`config.mk`:
```
export PLATFORM = ihp-sg13g2
export DESIGN_NAME = goertzel_tone_detector_flat
export DESIGN_NICKNAME = d
export VERILOG_FILES = /design/src/rtl/goertzel_tone_detector_if.sv /design/src/rtl/goertzel_tone_detector.sv /design/src/flat_wrapper.sv
export SDC_FILE = /design/constraint.sdc
export NUM_CORES = 1
export LEC_CHECK = 0
export ABC_CLOCK_PERIOD_IN_PS = 1800
export BUFFER_PORTS_ARGS = -buffer_cell sg13g2_buf_2
export CORE_MARGIN = 18
export CORE_UTILIZATION = 40
export DETAILED_ROUTE_END_ITERATION = 10
export PLACE_DENSITY_LB_ADDON = 0.15
export SLEW_MARGIN = 15
export SYNTH_ARGS = -nofsm -noshare
export SYNTH_HDL_FRONTEND = slang
export SYNTH_SLANG_ARGS = --single-unit
```
`constraint.sdc`:
```
create_clock -name sys_clk -period 1.8 [get_ports sys_clk]
set_input_delay 0 -clock sys_clk [delete_from_list [all_inputs] [get_ports sys_clk]]
set_output_delay 0 -clock sys_clk [all_outputs]
set_load 0.01 [all_outputs]
```
`src/rtl/goertzel_tone_detector_if.sv`:
```
// goertzel_tone_detector_if: magnitude/threshold inputs and tone status outputs of the tone detector.
interface goertzel_tone_detector_if #(parameter int MAG_W = 16);
    logic [MAG_W-1:0] mag_in;
    logic             mag_rdy;
    logic [MAG_W-1:0] thr_on;
    logic [MAG_W-1:0] thr_off;
    logic             peak_clr;
    logic             tone_det;
    logic             det_rise;
    logic             det_fall;
    logic [MAG_W-1:0] mag_latched;
    logic [MAG_W-1:0] peak_mag;
    logic             stale;
    modport master (
        output mag_in, mag_rdy, thr_on, thr_off, peak_clr,
        input  tone_det, det_rise, det_fall, mag_latched, peak_mag, stale
    );
    modport slave (
        input  mag_in, mag_rdy, thr_on, thr_off, peak_clr,
        output tone_det, det_rise, det_fall, mag_latched, peak_mag, stale
    );
endinterface

```
`src/rtl/goertzel_tone_detector.sv`:
```
// goertzel_tone_detector: hysteresis + frame-debounced tone decision with peak hold and stale watchdog.
// Define GOERTZEL_DET_MAG_AVG_EN to smooth magnitudes with an exponential average (adds one cycle).
module goertzel_tone_detector #(
    parameter int MAG_W       = 16,
    parameter int HOLD_FRAMES = 3,
    parameter int TIMEOUT_CYC = 2400000,
    parameter int ALPHA_SH    = 2
) (
    input logic                     sys_clk,
    input logic                     sys_rst_n,
    goertzel_tone_detector_if.slave bus
);
    localparam int CNT_W = $clog2(HOLD_FRAMES + 1);
    localparam int WD_W  = $clog2(TIMEOUT_CYC);
    localparam logic [CNT_W-1:0] CNT_HOLD = CNT_W'(HOLD_FRAMES);
    localparam logic [WD_W-1:0]  WD_MAX   = WD_W'(TIMEOUT_CYC - 1);
    localparam logic [WD_W-1:0]  WD_FIRE  = WD_W'(TIMEOUT_CYC - 2);

    typedef enum logic [1:0] {S_IDLE, S_ARMING, S_DETECTED, S_RELEASING} state_t;

    if (HOLD_FRAMES < 1 || TIMEOUT_CYC < 2 || ALPHA_SH < 0 || ALPHA_SH >= MAG_W) begin : g_bad_cfg
        $error("goertzel_tone_detector: unsupported parameter set");
    end

    logic             r_v1;
    logic             r_stale;
    logic             r_tone;
    logic             r_rise;
    logic             r_fall;
    logic [MAG_W-1:0] r_mag;
    logic [MAG_W-1:0] r_on;
    logic [MAG_W-1:0] r_off;
    logic [MAG_W-1:0] r_peak;
    logic [WD_W-1:0]  r_wd;
    logic [CNT_W-1:0] r_cnt;
    state_t           r_state;
    logic [MAG_W-1:0] w_mag_nxt;
    logic [MAG_W-1:0] w_cmp_mag;
    logic [MAG_W-1:0] w_cmp_on;
    logic [MAG_W-1:0] w_cmp_off;
    logic             w_cmp_v;
    logic             w_hi;
    logic             w_lo;
    logic             w_done;
    logic             w_to;
    logic [CNT_W-1:0] w_cnt_inc;

`ifdef GOERTZEL_DET_MAG_AVG_EN
    logic signed [MAG_W:0] w_diff;
    logic signed [MAG_W:0] w_step;
    logic                  r_v2;
    logic [MAG_W-1:0]      r_mag2;
    logic [MAG_W-1:0]      r_on2;
    logic [MAG_W-1:0]      r_off2;

    // r_mag holds the running average; the sum wraps to MAG_W bits
    assign w_diff    = $signed({1'b0, bus.mag_in}) - $signed({1'b0, r_mag});
    assign w_step    = w_diff >>> ALPHA_SH;
    assign w_mag_nxt = MAG_W'($unsigned(w_step) + {1'b0, r_mag});

    always_ff @(posedge sys_clk) begin
        if (!sys_rst_n) begin
            r_v2   <= 1'b0;
            r_mag2 <= '0;
            r_on2  <= '0;
            r_off2 <= '0;
        end else begin
            r_v2 <= r_v1;
            if (r_v1) begin
                r_mag2 <= r_mag;
                r_on2  <= r_on;
                r_off2 <= r_off;
            end
        end
    end

    assign w_cmp_v   = r_v2;
    assign w_cmp_mag = r_mag2;
    assign w_cmp_on  = r_on2;
    assign w_cmp_off = r_off2;
`else
    assign w_mag_nxt = bus.mag_in;
    assign w_cmp_v   = r_v1;
    assign w_cmp_mag = r_mag;
    assign w_cmp_on  = r_on;
    assign w_cmp_off = r_off;
`endif

    assign w_hi      = w_cmp_mag >= w_cmp_on;
    assign w_lo      = w_cmp_mag < w_cmp_off;
    assign w_cnt_inc = r_cnt + CNT_W'(1);
    assign w_done    = w_cnt_inc == CNT_HOLD;
    assign w_to      = !bus.mag_rdy && r_wd == WD_FIRE;

    // Off threshold is clamped to the on threshold so the band can never invert
    always_ff @(posedge sys_clk) begin
        if (!sys_rst_n) begin
            r_v1  <= 1'b0;
            r_mag <= '0;
            r_on  <= '0;
            r_off <= '0;
        end else begin
            r_v1 <= bus.mag_rdy;
            if (bus.mag_rdy) begin
                r_mag <= w_mag_nxt;
                r_on  <= bus.thr_on;
                r_off <= (bus.thr_off < bus.thr_on) ? bus.thr_off : bus.thr_on;
            end
        end
    end

    always_ff @(posedge sys_clk) begin
        if (!sys_rst_n) begin
            r_wd    <= '0;
            r_stale <= 1'b0;
        end else begin
            r_wd    <= bus.mag_rdy ? '0 : (r_wd == WD_MAX) ? WD_MAX : r_wd + WD_W'(1);
            r_stale <= bus.mag_rdy ? 1'b0 : (r_stale | w_to);
        end
    end

    always_ff @(posedge sys_clk) begin
        if (!sys_rst_n) begin
            r_state <= S_IDLE;
            r_cnt   <= '0;
            r_tone  <= 1'b0;
            r_rise  <= 1'b0;
            r_fall  <= 1'b0;
        end else begin
            r_rise <= 1'b0;
            r_fall <= 1'b0;
            if (w_to) begin
                r_state <= S_IDLE;
                r_cnt   <= '0;
                r_tone  <= 1'b0;
                r_fall  <= r_tone;
            end else if (w_cmp_v) begin
                case (r_state)
                    S_IDLE, S_ARMING: begin
                        if (w_hi) begin
                            r_state <= w_done ? S_DETECTED : S_ARMING;
                            r_cnt   <= w_done ? '0 : w_cnt_inc;
                            r_tone  <= w_done;
                            r_rise  <= w_done;
                        end else begin
                            r_state <= S_IDLE;
                            r_cnt   <= '0;
                        end
                    end
                    S_DETECTED, S_RELEASING: begin
                        if (w_lo) begin
                            r_state <= w_done ? S_IDLE : S_RELEASING;
                            r_cnt   <= w_done ? '0 : w_cnt_inc;
                            r_tone  <= !w_done;
                            r_fall  <= w_done;
                        end else begin
                            r_state <= S_DETECTED;
                            r_cnt   <= '0;
                        end
                    end
                endcase
            end
        end
    end

    // A clear coinciding with a frame leaves that frame's magnitude as the new peak
    always_ff @(posedge sys_clk) begin
        if (!sys_rst_n) r_peak <= '0;
        else if (w_cmp_v && (bus.peak_clr || w_cmp_mag > r_peak)) r_peak <= w_cmp_mag;
        else if (bus.peak_clr) r_peak <= '0;
    end

    assign bus.tone_det    = r_tone;
    assign bus.det_rise    = r_rise;
    assign bus.det_fall    = r_fall;
    assign bus.mag_latched = r_mag;
    assign bus.peak_mag    = r_peak;
    assign bus.stale       = r_stale;
endmodule

```
`src/flat_wrapper.sv`:
```
// flat-port wrapper written by rule: the top's interface ports become plain ports
module goertzel_tone_detector_flat 
#(
    parameter int MAG_W       = 16,
    parameter int HOLD_FRAMES = 3,
    parameter int TIMEOUT_CYC = 2400000,
    parameter int ALPHA_SH    = 2
)
  (sys_clk, sys_rst_n, bus_mag_in, bus_mag_rdy, bus_thr_on, bus_thr_off, bus_peak_clr, bus_tone_det, bus_det_rise, bus_det_fall, bus_mag_latched, bus_peak_mag, bus_stale);
  goertzel_tone_detector_if #(.MAG_W(MAG_W)) bus_i ();
  input logic sys_clk;
  input logic sys_rst_n;
  input wire logic [$bits(bus_i.mag_in)-1:0] bus_mag_in;
  input wire logic [$bits(bus_i.mag_rdy)-1:0] bus_mag_rdy;
  input wire logic [$bits(bus_i.thr_on)-1:0] bus_thr_on;
  input wire logic [$bits(bus_i.thr_off)-1:0] bus_thr_off;
  input wire logic [$bits(bus_i.peak_clr)-1:0] bus_peak_clr;
  output wire logic [$bits(bus_i.tone_det)-1:0] bus_tone_det;
  output wire logic [$bits(bus_i.det_rise)-1:0] bus_det_rise;
  output wire logic [$bits(bus_i.det_fall)-1:0] bus_det_fall;
  output wire logic [$bits(bus_i.mag_latched)-1:0] bus_mag_latched;
  output wire logic [$bits(bus_i.peak_mag)-1:0] bus_peak_mag;
  output wire logic [$bits(bus_i.stale)-1:0] bus_stale;
  assign bus_i.mag_in = bus_mag_in;
  assign bus_i.mag_rdy = bus_mag_rdy;
  assign bus_i.thr_on = bus_thr_on;
  assign bus_i.thr_off = bus_thr_off;
  assign bus_i.peak_clr = bus_peak_clr;
  assign bus_tone_det = bus_i.tone_det;
  assign bus_det_rise = bus_i.det_rise;
  assign bus_det_fall = bus_i.det_fall;
  assign bus_mag_latched = bus_i.mag_latched;
  assign bus_peak_mag = bus_i.peak_mag;
  assign bus_stale = bus_i.stale;
  goertzel_tone_detector #(.MAG_W(MAG_W), .HOLD_FRAMES(HOLD_FRAMES), .TIMEOUT_CYC(TIMEOUT_CYC), .ALPHA_SH(ALPHA_SH)) u_core (.sys_clk(sys_clk), .sys_rst_n(sys_rst_n), .bus(bus_i));
endmodule
```
==> flow_summary.yaml <==
outcome:
  outcome: "finished with violations"
  violations: "fanout limit"
synthesis:
  synthMuxAreaShare: 0.0298
  synth_top_area_cell: "dfrbpq_1"
  synth_area_per_cell_um2: 15.0
  synthSimpleGateAreaFrac: 0.257
  yosysMostFrequentCell: "dfrbpq_1"
  synth_top_flop_cell: "dfrbpq_1"
  syn_area_mm2: 0.0103
  yosysTopAreaCellShare: 0.445
  ys_warn_count: 1
  seq_area_frac_synth: 0.445
  synth_common_cells: "94 x dfrbpq_1, 70 x a21oi_1, 69 x nand2b_1"
  synthXorXnorAreaFrac: 0.0519
  ys_seq_elements: 94
  syn_inst: 692
  synth_area_leaders: "dfrbpq_1 45%, a21oi_1 6.1%, nand2b_1 6.0%"
  synth_comb_area_leader: "simple AND/OR/NAND/NOR gates"
  synth_compound_area_frac: 0.138
  synth_cell_types: 33
floorplanning:
  tap_cells: 0
  top_level_ports: 88
  core_mm2: 0.0255
  die-area_mm2: 0.0387
  start_util: 0.407
  fp.dieH_um: 197
  row_count: 42
  dieWidth_um: 197
routing:
  ant_nets: 0
  metal2_length_um: 11000
  viasPerCell: 5.44
  remaining_drc_errors: 0
  post_drt_wl_per_cell_um: 22.8
  routed-wl-metal4_um: 506
  first_pass_iters: 4
  drt_wl_total_um: 21700
  drtIter0Drc: 249
  wl_metal3_um: 10200
  via_count: 5173
power_and_ir_drop:
  clkPwrFrac: 0.357
  p_total_uw: 5500
  internal_power_uw: 4540
  p_leak_uw: 0.828
  peakVddDrop_mv: 10.4
  p_per_area_mw_per_mm2: 412
  switching_share: 0.174
  power_frac_comb: 0.105
  power.switching_uw: 954
  pwr-share-seq: 0.539
timing:
  slew_headroom: 0.866
  finalClockSkew_ns: 0.00704
  tightestPinTransition_ns: 0.336
  totalNegativeSetupSlack_ns: 0
  fin_crit_sh: 0.928
  drv_slew: 0
  hold_violations: 0
  setup_viol: 0
  whs_ns: 0.00452
  drv_fanout: 1
  min_period_ns: 1.67
  grt_setup_unrepaired: "no"
  fmax_mhz: 599
finish:
  multiInputGateArea_mm2: 0.00496
  syn_to_final_growth_pct: 29.0
  layout.nets: 1003
  drive_gt1_frac: 0.125
  ff_latch_area_mm2: 0.00460
  finish.utilization: 0.525
  final_cells: 951
  fill_cells: 1494
  antenna_cells: 0
grt:
  grt_pass1_wl_um: 33700
  overflow: 0
  track_usage: 0.0749
  antenna_found_initial: 0
  grt_max_degree: 17
  first_global_vias: 5227
placement:
  dp.cells: 879
  io_buffers: 87
  gp_congestion: 0.512
  place_hpwl_um: 17000
critical_path:
  worstSetupStartpointType: "flip-flop"
  crit_fanout: 6
  reg2reg_depth: 8
  crit_arrival_ns: 1.85
  endpoint_kind: "flip-flop"
  required_ns: 1.98
  crit_type: "reg2reg"
cts:
  htreeDepth: 4
  clkSlewWorstSetupHoldPaths_ns: 0.03
  clkLatencyLatePin_ns: 0.30
  cts_made_buffers: 17
  clock-sinks: 94
  clock-root-buffer: "buf_8"
  cts_tree: "done"
  clockBufferDepth: 2
flow_run:
  cap_violations: 0
worst_hold_path:
  whs_path_depth: 4
  hold_class: "in2reg"
-- cell type report --
type,count,share of cell area
tie cells,94,0.0511
flip-flops and latches,94,0.345
inverters,55,0.0224
multi-input cells,491,0.371
repair buffers,198,0.153
clock inverters,2,0.000815
clock buffers,17,0.0561
-- state kept, by name, summed over array words and instances (netlist names) --
name / cells
u_core.bus.det_fall: 1
u_core.r_v1: 1
u_core.bus.stale: 1
u_core.r_state: 1
u_core.r_on: 16
u_core.r_wd: 22
u_core.bus.det_rise: 1
u_core.bus.mag_latched: 16
u_core.r_off: 16
u_core.r_cnt: 2
u_core.bus.peak_mag: 16
u_core.bus.tone_det: 1
-- placed cells by master (no fill, tap or decap), drive strengths merged --
cell type / n
a21o: 4
a21oi: 70
a221oi: 14
a22oi: 6
and2: 7
and3: 2
and4: 5
buf: 168
dfrbpq: 94
dlygate4sd3: 47
inv: 57
mux2: 17
nand2: 51
nand2b: 69
nand3: 30
nand3b: 18
nand4: 9
nor2: 32
nor2b: 40
nor3: 9
nor4: 17
o21ai: 52
or2: 1
or3: 1
tiehi: 94
xnor2: 13
xor2: 24
-- logic make-up (layout without fill, tap and decap cells) --
group | after synthesis | in the layout
and+or+nand+nor | 291 | 291
AOI/OAI and AO/OA | 146 | 146
buffers and inverters | 106 | 272
DFF | 94 | 94
xor gates and xnor gates | 37 | 37
muxes | 17 | 17
other | 1 | 94
-- critical path, cell delays in order (launching register included) --
cell,delay [ns]
dfrbpq_1,0.23
and4_1,0.25
nand4_1,0.20
nor3_2,0.20
and4_1,0.23
and2_2,0.14
nand4_1,0.14
xor2_1,0.13
nor2_2,0.05
-- timing repair --
item,in CTS,in global routing
gates resized for setup,1,7
hold buffers,46,1
setup buffers,0,6
endpoints found under the hold margin,49,1
setup endpoints to repair,4,21
pin swaps,0,6
-- power by group through the flow --
stage	clock [uW]	combinational (uW)	sequential [uW]
4_1_cts	2020	561	2960
6_report	1960	576	2960
2_1_floorplan	0	356	2970
5_1_grt	2090	640	2970
3_5_place_dp	0	499	2990
3_3_place_gp	0	488	2980
-- stage by stage --
step	instance area [um2]	setup WS, ns
6_report	13400	0.130
4_1_cts	13300	0.00526
3_5_place_dp	11700	-0.0135
2_1_floorplan	11000	0.171
3_3_place_gp	11700	0.0657
5_1_grt	13400	0.0000184
-- worst paths after layout --
| check | startpoint | endpoint | slack (ns) |
|---|---|---|---|
| setup / recovery | u_core.r_wd[0] | u_core.r_wd[21] | 0.13 |
| hold / removal | bus_thr_off[7] | u_core.r_off[7] | 0.005 |
| setup reg to reg | u_core.r_wd[0] | u_core.r_wd[21] | 0.13 |
| hold reg to reg | u_core.bus.stale | u_core.bus.stale | 0.31 |
-- routing by layer --
metal   up-vias  global-route usage  share of wire
Metal2     2269               0.178           0.51
Metal3       85               0.127           0.47
Metal4        0                   0          0.023
Metal5        -                   0              0
Metal1     2819                   -              -
No activity file was read; power rests on OpenSTA's default activity.
